--- src/rtl/jpeg_fifo_pkg.sv ---
// rtl/jpeg_fifo_pkg.sv - shared constants and round-robin pick for the JPEG word FIFO controller
package jpeg_fifo_pkg;

  localparam int JPEG_WORD_W    = 32;
  localparam int DEF_FIFO_DEPTH = 8;
  localparam int MAX_SRC        = 8;

  // One-hot grant to the first valid lane at or after ptr, wrapping modulo n.
  function automatic logic [MAX_SRC-1:0] rr_pick(input logic [MAX_SRC-1:0] valid,
                                                 input logic [2:0]         ptr,
                                                 input int                 n);
    logic [MAX_SRC-1:0] g;
    int                 idx;
    g = '0;
    for (int k = 0; k < MAX_SRC; k++) begin
      idx = (int'(ptr) + k) % n;
      if ((k < n) && (g == '0) && valid[idx[2:0]]) begin
        g[idx[2:0]] = 1'b1;
      end
    end
    return g;
  endfunction

endpackage

--- src/rtl/jpeg_skid_buf.sv ---
// rtl/jpeg_skid_buf.sv - two-entry valid/ready buffer holding words read back from the FIFO
module jpeg_skid_buf
  import jpeg_fifo_pkg::*;
(
  input  logic                   clk,
  input  logic                   rst_n,
  input  logic                   clr_i,
  input  logic                   push_i,
  input  logic [JPEG_WORD_W-1:0] push_data_i,
  input  logic                   pop_i,
  output logic                   valid_o,
  output logic [JPEG_WORD_W-1:0] data_o,
  output logic [1:0]             cnt_o
);

  logic [1:0][JPEG_WORD_W-1:0] mem_q, mem_d;
  logic                        wr_q, wr_d;
  logic                        rd_q, rd_d;
  logic [1:0]                  cnt_q, cnt_d;

  always_comb begin
    mem_d = mem_q;
    wr_d  = wr_q;
    rd_d  = rd_q;
    cnt_d = cnt_q;
    if (clr_i) begin
      wr_d  = 1'b0;
      rd_d  = 1'b0;
      cnt_d = 2'd0;
    end else begin
      if (push_i) begin
        mem_d[wr_q] = push_data_i;
        wr_d        = ~wr_q;
      end
      if (pop_i) begin
        rd_d = ~rd_q;
      end
      cnt_d = cnt_q + 2'(push_i) - 2'(pop_i);
    end
  end

  always_ff @(posedge clk or negedge rst_n) begin
    if (!rst_n) begin
      mem_q <= '0;
      wr_q  <= 1'b0;
      rd_q  <= 1'b0;
      cnt_q <= 2'd0;
    end else begin
      mem_q <= mem_d;
      wr_q  <= wr_d;
      rd_q  <= rd_d;
      cnt_q <= cnt_d;
    end
  end

  assign valid_o = (cnt_q != 2'd0);
  assign data_o  = mem_q[rd_q];
  assign cnt_o   = cnt_q;

endmodule

--- src/rtl/jpeg_fifo_ctrl.sv ---
// rtl/jpeg_fifo_ctrl.sv - round-robin write arbiter, occupancy tracker and read drain for the JPEG word FIFO
module jpeg_fifo_ctrl
  import jpeg_fifo_pkg::*;
#(
  parameter int NUM_SRC    = 4,
  parameter int FIFO_DEPTH = DEF_FIFO_DEPTH,
  parameter int LVL_W      = $clog2(FIFO_DEPTH) + 1
) (
  input  logic                             clk,
  input  logic                             img_rst_n,
  input  logic                             flush,
  input  logic [NUM_SRC-1:0]               src_valid,
  input  logic [NUM_SRC*JPEG_WORD_W-1:0]   src_data,
  output logic [NUM_SRC-1:0]               src_ready,
  output logic                             fifo_rst,
  output logic                             fifo_write_req,
  output logic [JPEG_WORD_W-1:0]           fifo_jpeg_in,
  output logic                             fifo_read_req,
  input  logic                             fifo_read_ok,
  input  logic [JPEG_WORD_W-1:0]           fifo_jpeg_out,
  output logic                             out_valid,
  output logic [JPEG_WORD_W-1:0]           out_data,
  input  logic                             out_ready,
  output logic [LVL_W-1:0]                 fifo_level
);

  localparam logic [LVL_W-1:0] DEPTH_L = LVL_W'(FIFO_DEPTH);

  logic                           fifo_rst_q, fifo_rst_d;
  logic [LVL_W-1:0]               count_q, count_d;
  logic [2:0]                     rr_ptr_q, rr_ptr_d;
  logic                           inflight_q, inflight_d;

  logic [MAX_SRC-1:0]             valid_ext, grant;
  logic [MAX_SRC*JPEG_WORD_W-1:0] data_ext;
  logic [2:0]                     winner;
  logic                           blocked, wr, rd, pop, push;
  logic [1:0]                     buf_cnt;

  always_comb begin
    valid_ext                  = '0;
    valid_ext[NUM_SRC-1:0]     = src_valid;
    data_ext                   = '0;
    data_ext[NUM_SRC*32-1:0]   = src_data;
    blocked                    = fifo_rst_q | flush;

    // The FIFO's full check ignores a same-cycle read, so only the committed count gates grants.
    grant = '0;
    if (!blocked && (count_q < DEPTH_L)) begin
      grant = rr_pick(valid_ext, rr_ptr_q, NUM_SRC);
    end
    wr = |grant;

    winner = 3'd0;
    for (int i = 0; i < MAX_SRC; i++) begin
      if (grant[i]) winner = 3'(i);
    end

    pop = out_valid & out_ready;
    // buf_cnt + inflight - pop < 2, rearranged to stay unsigned
    rd  = !blocked && (count_q != '0) &&
          (({1'b0, buf_cnt} + {2'b0, inflight_q}) < (3'd2 + {2'b0, pop}));

    // A read_ok with nothing outstanding, or one landing during a flush, is dropped.
    push = fifo_read_ok & inflight_q & ~flush;

    fifo_rst_d = flush;
    inflight_d = rd;
    count_d    = flush ? '0 : (count_q + LVL_W'(wr) - LVL_W'(rd));
    rr_ptr_d   = rr_ptr_q;
    if (flush) begin
      rr_ptr_d = 3'd0;
    end else if (wr) begin
      rr_ptr_d = (winner == 3'(NUM_SRC - 1)) ? 3'd0 : winner + 3'd1;
    end
  end

  always_ff @(posedge clk or negedge img_rst_n) begin
    if (!img_rst_n) begin
      fifo_rst_q <= 1'b1;
      count_q    <= '0;
      rr_ptr_q   <= 3'd0;
      inflight_q <= 1'b0;
    end else begin
      fifo_rst_q <= fifo_rst_d;
      count_q    <= count_d;
      rr_ptr_q   <= rr_ptr_d;
      inflight_q <= inflight_d;
    end
  end

  jpeg_skid_buf u_skid (
    .clk         (clk),
    .rst_n       (img_rst_n),
    .clr_i       (flush),
    .push_i      (push),
    .push_data_i (fifo_jpeg_out),
    .pop_i       (pop),
    .valid_o     (out_valid),
    .data_o      (out_data),
    .cnt_o       (buf_cnt)
  );

  assign src_ready      = grant[NUM_SRC-1:0];
  assign fifo_write_req = wr;
  assign fifo_jpeg_in   = data_ext[{winner, 5'd0} +: JPEG_WORD_W];
  assign fifo_read_req  = rd;
  assign fifo_rst       = fifo_rst_q;
  assign fifo_level     = count_q;

endmodule

--- config.mk ---
export PLATFORM = ihp-sg13g2
export DESIGN_NAME = jpeg_fifo_ctrl
export DESIGN_NICKNAME = d
export VERILOG_FILES = /design/src/rtl/jpeg_fifo_pkg.sv /design/src/rtl/jpeg_skid_buf.sv /design/src/rtl/jpeg_fifo_ctrl.sv
export SDC_FILE = /design/constraint.sdc
export NUM_CORES = 1
export LEC_CHECK = 0
export BUFFER_PORTS_ARGS = -buffer_cell sg13g2_buf_2
export CORE_MARGIN = 35
export CORE_UTILIZATION = 25
export CTS_CLUSTER_SIZE = 4
export DETAILED_ROUTE_END_ITERATION = 10
export GPL_TIMING_DRIVEN = 0
export PLACE_DENSITY = 0.56
export SKIP_CTS_REPAIR_TIMING = 1
export SLEW_MARGIN = 20
export SYNTH_ARGS = -nofsm -noshare
export SYNTH_HDL_FRONTEND = slang
export SYNTH_HIERARCHICAL = 1
export SYNTH_SLANG_ARGS = --single-unit
--- constraint.sdc ---
create_clock -name clk -period 1.4 [get_ports clk]
set_input_delay 0.14 -clock clk [delete_from_list [all_inputs] [get_ports clk]]
set_output_delay 0.14 -clock clk [all_outputs]
set_load 0.05 [all_outputs]
# After elaboration in Yosys (flattened, before gate mapping)
# Index checks and enable logic that the tools add are counted.
[totals]
ramBits = 0
mem_count = 0
register_bits = 76
latch_bits = 0
word_cells = 117
rom_bits = 0
in_bits = 169
output_inout_bits = 76
[op_classes]
n_reduce_logical = 25
n_mul = 0
eq_ne = 1
bitwise = 13
n_shift = 1
add_sub_neg = 10
n_mux = 45
div = 0
order_cmp = 13
[op_table]
columns = ["operator", "n"]
rows = [
  ["indexed part select 256 x 9 -> 32 bit", 1],
  ["2-to-1 mux 32 bit", 3],
  ["bitwise mux 64 bit", 1],
  ["2-to-1 mux 8 bit", 7],
  ["demux 32 bit (select 1 bit)", 1],
  ["logical NOT 8 bit", 3],
  ["OR 8 bit", 3],
  ["2-to-1 mux 3 bit", 6],
  ["2-to-1 mux 1 bit", 13],
  ["< comparator 3 x 4 -> 1 bit (second input constant)", 3],
  ["logical AND 1 bit", 11],
  ["binary-select mux 1 bit (select 3 bit)", 3],
  ["demux 1 bit (select 3 bit)", 3],
  [">= comparator 3 x 1 -> 1 bit (second input constant)", 3],
  ["2-to-1 mux 2 bit", 4],
  ["2-to-1 mux 4 bit", 2],
  ["nonzero test 2 bit", 4],
  ["OR reduction 8 bit", 1],
  ["OR reduction 2 bit", 3],
  ["adder 2 x 1 -> 2 bit (second input constant)", 2],
  ["adder 2 bit (second input constant)", 2],
  ["adder 4 x 1 -> 4 bit", 1],
  ["< comparator 1 x 2 -> 1 bit (second input constant)", 2],
  ["< comparator 2 x 4 -> 1 bit (second input constant)", 1],
  ["other kinds (19)", 25],
]

# Logic depth before layout (Yosys ltp)
[logic_depth]
ltp_word = 29
mapped_depth = 8
ltp_nobuf = 6

# Cells and area by module
# Netlist, hierarchy kept.
[by_module_without_submodules]
columns = ["mod", "cells_per_inst", "area_per_inst_um2", "instances", "seq_area_each_um2"]
rows = [
  ["jpeg_skid_buf", 192, 5425.0, 1, 3331.2],
  ["jpeg_fifo_ctrl", 208, 2412.5, 1, 391.9],
]

# Least setup slack after synthesis
# No wires, ideal clock.
[synth_timing]
path_type = "reg-to-reg"
start = "register u_skid.cnt_q[0], in the netlist u_skid/cnt_o[0]"
end = "register inflight_q"
setup_ns = 0.254
path_stages_with_launch = 6
slack_ns = -0.013
t_required_ns = 1.146
arrival_time_ns = 1.159
cell_sequence = "dfrbpq_1 or2_1 nand3b_1 a21oi_1 o21ai_1 a21oi_1"
[synth_via]
elab_chain_len = 5
[synth_lines]
columns = ["element", "line", "source"]
rows = [
  ["start, declared", "jpeg_skid_buf.sv:19", "logic [1:0] cnt_q, cnt_d;"],
  ["start signal, assigned", "jpeg_skid_buf.sv:52", "cnt_q <= cnt_d;"],
  ["nonzero test 2 bit", "jpeg_skid_buf.sv:56", "assign valid_o = (cnt_q != 2'd0);"],
  ["net out_valid", "jpeg_fifo_ctrl.sv:21", "output logic out_valid,"],
  ["AND 1 bit", "jpeg_fifo_ctrl.sv:59", "pop = out_valid & out_ready;"],
  ["adder 2 x 1 -> 3 bit", "jpeg_fifo_ctrl.sv:62", "(({1'b0, buf_cnt} + {2'b0, inflight_q}) < (3'd2 + {2'b0, pop}));"],
  ["< comparator 3 bit", "jpeg_fifo_ctrl.sv:62", ""],
  ["logical AND 1 bit", "jpeg_fifo_ctrl.sv:61", "rd = !blocked && (count_q != '0) &&"],
  ["net fifo_read_req", "jpeg_fifo_ctrl.sv:18", "output logic fifo_read_req,"],
  ["end signal, assigned", "jpeg_fifo_ctrl.sv:88", "inflight_q <= inflight_d;"],
  ["end, declared", "jpeg_fifo_ctrl.sv:32", "logic inflight_q, inflight_d;"],
]
# The timed path passes the listed nets, and every way through them passes these cells.
# A chain may end at the register's enable or synchronous reset.

# Worst setup path in the final report
[layout_timing]
start = "register rr_ptr_q[1]"
end = "output port fifo_jpeg_in[11]"
[layout_via]
elab_chain_len = 26
[layout_lines]
columns = ["element", "line", "source"]
rows = [
  ["start, declared", "jpeg_fifo_ctrl.sv:31", "logic [2:0] rr_ptr_q, rr_ptr_d;"],
  ["start signal, assigned", "jpeg_fifo_ctrl.sv:87", "rr_ptr_q <= rr_ptr_d;"],
  ["adder 2 x 1 -> 2 bit (tied with other cells)", "jpeg_fifo_pkg.sv:16", "idx = (int'(ptr) + k) % n;"],
  ["OR reduction 2 bit (no source line) / logical AND 1 bit (equally long branches)", "n/a", ""],
  ["AND 1 bit (no source line) / 2-to-1 mux 1 bit (equally long branches)", "n/a", ""],
  ["< comparator 3 x 4 -> 1 bit (not written as such) (tied with other cells)", "jpeg_fifo_pkg.sv:18", "g[idx[2:0]] = 1'b1;"],
  ["logical AND 1 bit (not written as such) / 2-to-1 mux 4 bit (equally long branches)", "jpeg_fifo_pkg.sv:18, jpeg_fifo_pkg.sv:17", ""],
  ["2-to-1 mux 1 bit (not written as such) / 2-to-1 mux 8 bit (equally long branches)", "jpeg_fifo_pkg.sv:18, jpeg_fifo_ctrl.sv:49", ""],
  ["demux 1 bit (select 3 bit) / logical NOT 8 bit (equally long branches)", "jpeg_fifo_pkg.sv:18, jpeg_fifo_pkg.sv:17", ""],
  ["OR 8 bit (no source line) / logical AND 1 bit (equally long branches)", "n/a", ""],
  ["[6 not listed]", "n/a", ""],
  ["logical NOT 8 bit", "jpeg_fifo_pkg.sv:17", "if ((k < n) && (g == '0) && valid[idx[2:0]]) begin"],
  ["logical AND 1 bit", "jpeg_fifo_pkg.sv:17", ""],
  ["2-to-1 mux 8 bit *", "jpeg_fifo_pkg.sv:17", ""],
  ["2-to-1 mux 8 bit *", "jpeg_fifo_ctrl.sv:49", "if (!blocked && (count_q < DEPTH_L)) begin"],
  ["2-to-1 mux 1 bit", "jpeg_fifo_ctrl.sv:56", "if (grant[i]) winner = 3'(i);"],
  ["2-to-1 mux 3 bit (5 in series)", "jpeg_fifo_ctrl.sv:56", ""],
  ["2-to-1 mux 3 bit *", "jpeg_fifo_ctrl.sv:56", ""],
  ["indexed part select 256 x 9 -> 32 bit *", "jpeg_fifo_ctrl.sv:106", "assign fifo_jpeg_in = data_ext[{winner, 5'd0} +: JPEG_WORD_W];"],
  ["end, declared", "jpeg_fifo_ctrl.sv:17", "output logic [JPEG_WORD_W-1:0] fifo_jpeg_in,"],
]
# Every way passes the cells marked *; elsewhere a longest branch is shown, timed or not. The select of a mux whose other input is x is not followed.

==> out/results.tsv <==
stage	metric	value	unit
sta	finalSetupViolations	33	
setup_path	critPathArrivalTime	1470	ps
sta	setup_ws	-209	ps
route	firstDrtPassIters	4	
place	placed_area	10300	um2
yosys	synth_top_area_share	47.5	%
place	portBuffers	243	
route	drt-total-wl	28300	um
worst_hold_path	worstHoldStart	fifo_jpeg_out[1]	
sta	period_needed	1610	ps
place	place_ws	-524	ps
cts	clk_pin_slew	30	ps
yosys	syn_nets	569	
route	vias	4335	
place	place.gp.congestion	0.644	
floorplanning	row_count	46	
floorplanning	ios	245	
floorplanning	nWellTaps	0	
final_layout	drive_above_1_share	47.4	%
floorplanning	die_y	247	um
yosys	synth_ff_type	dfrbpq_1	
place	dp_hpwl	23600	um
cts	cts_buffers	17	
yosys	synthesis.area	7840	um2
place	place_inst	681	
sta	period_share	115	%
cts	cts_max_path_buffers	2	
setup_path	crit_path_max_fanout	8	
route	wire_per_inst	38.2	um
power_and_ir_drop	power	7.79	mW
power_and_ir_drop	ir_drop	9.37	mV
sta	skew	5.15	ps
yosys	synth_cells	400	
final_layout	areaGrowthSynthToFinish	59.6	%
global_routing	first_global_vias	4588	
setup_path	r2r-start	u_skid/cnt_o[0]	
sta	rsz0062_at_grt	yes	
global_routing	grt_overflow	0	
setup_path	critPathCaptureType	primary output	
route	drt_iter0_markers	260	
floorplanning	core_area	30700	um2
sta	relSlewSlack	90.2	%
floorplanning	start_util	25.5	%
final_layout	final_area	12500	um2
yosys	synth.largest_area_cell	dfrbpq_1	
yosys	syn_avg_cell_area	19.6	um2
global_routing	grt_util_all_layers	5.75	%
yosys	synth_cell_types	35	
floorplanning	dieArea	61100	um2
setup_path	worstSetupStartpointType	flop	
global_routing	antenna_found_initial	0	
sta	maxSlewViolCount	0	
setup_path	crit_type	flop to primary output	
sta	drv_fanout	1	
final_layout	final_cell_mix	buf_2 (225), mux2_1 (98), dfrbpq_1 (70)	
final_layout	instances_no_fill	742	
cts	h-tree-depth	4	
power_and_ir_drop	pwr_density_cell	622	nW/um2
sta	fmax	621	MHz
run_status	status	finished with violations	
yosys	ys_seq_area_share	47.5	%
yosys	yosys_register_bits	76	
power_and_ir_drop	leakage	1260	nW
cts	cts_tree	built	
setup_path	critPathRequiredTime	1260	ps
yosys	synthTopCellsByArea	dfrbpq_1 (48%), mux2_1 (23%), a22oi_1 (9.0%), nand2_1 (3.6%), buf_8 (2.7%)	
global_routing	grt_max_degree	17	
final_layout	finalNetCount	909	
sta	hold_viol	0	
route	final_antenna_net_count	0	
final_layout	nFillCells	1862	
floorplanning	die_w	247	um
cts	cts_sinks	76	
sta	worst_slew_pin_slew	245	ps
final_layout	diodes	0	
cts	clk_latency	290	ps
yosys	yosys_warnings	4	
run_status	violations	max-fanout violations, negative setup slack	
worst_hold_path	hp-class	input pin to flop	
cts	cts-root-buf	buf_8	
route	drcViolationCount	0	
flow_run	cap_violations	0	
setup_path	crit_path_start	rr_ptr_q[1]	
route	vias_per_cell	5.84	
final_layout	final_common_cell	buf_2	
global_routing	grt_pass1_wl	37600	um
-- per-stage QoR --
| stage | setup TNS (ps) | utilization, % | hold slack [ps] |
|---|---|---|---|
| floorplan | 0 | - | 196 |
| global placement | -5680 | 32.7 | 308 |
| detailed placement | -37500 | 33.6 | 309 |
| CTS | -31910 | 36.1 | 15.6 |
| global route | -9040 | 40.7 | 12.2 |
| finish | -5340 | 40.7 | 41.5 |
-- cell type report --
type	count	area [um2]	area share (%)
buffer	28	492	3.93
clock buffer	17	749	5.99
clock inverter	4	21.8	0.174
inverter	13	76.2	0.609
multi-input combinational	282	3720	29.7
sequential	76	3730	29.8
timing repair buffer	322	3720	29.8
-- state kept, by name, summed over array words and instances, names as in the netlist --
signal / count
u_skid/wr_q: 1
u_skid/cnt_o: 2
fifo_level: 4
rr_ptr_q: 2
inflight_q: 1
fifo_rst: 1
u_skid/rd_q: 1
u_skid/mem_q: 64
-- final timing paths --
kind	endpoint	slack, ps	cells after the start
setup / recovery	fifo_jpeg_in[11]	-210	11
hold / removal	u_skid/mem_q[1]	40	2
setup reg to reg	fifo_level[3]	110	11
hold reg to reg	u_skid/mem_q[60]	310	1
max in group asynchronous	u_skid/mem_q[29]	490	5
min in group asynchronous	u_skid/mem_q[52]	190	2
-- cells in the mapped netlist, types with 3 or more instances --
| master | n |
|---|---|
| dfrbpq_1 | 76 |
| or2_1 | 3 |
| nor3_1 | 8 |
| o21ai_1 | 10 |
| buf_4 | 4 |
| nand2b_1 | 3 |
| xnor2_1 | 4 |
| nand2_1 | 39 |
| mux2_1 | 98 |
| buf_1 | 3 |
| a21o_1 | 3 |
| inv_1 | 12 |
| a21oi_1 | 11 |
| buf_2 | 13 |
| a22oi_1 | 65 |
| nor2_1 | 9 |
| nor2b_1 | 4 |
| buf_8 | 9 |
-- cells by family after synthesis --
family	Yosys count	synth area share, %
DFF	76	47.5
muxes	100	23.2
AOI/OAI and AO/OA	92	12.5
xor gates and xnor gates	4	0.741
and+or+nand+nor	86	9.89
buffers and inverters	42	6.20
-- layer usage --
layer	vias to the layer above	GRT usage (%)	wire, um
Metal3	102	11.2	14900
Metal2	2006	11.7	12800
Metal1	2227	-	-
Metal5	-	0	0
Metal4	0	0.118	700
-- critical path, stage by stage (launching register included) --
cell and delay, ps:
dfrbpq_2 190, buf_8 80, buf_16 70, nand2b_2 80, a21oi_2 60, nor4_2 170
buf_8 130, buf_8 80, buf_16 70, a22oi_1 70, nand2_2 70, buf_8 100
-- power by group --
part	internal (mW)	switching, mW
registers	3.25	0.0835
clock network	1.72	0.715
logic	0.928	1.10
total	5.89	1.90
(Power assumes the default switching activity.)
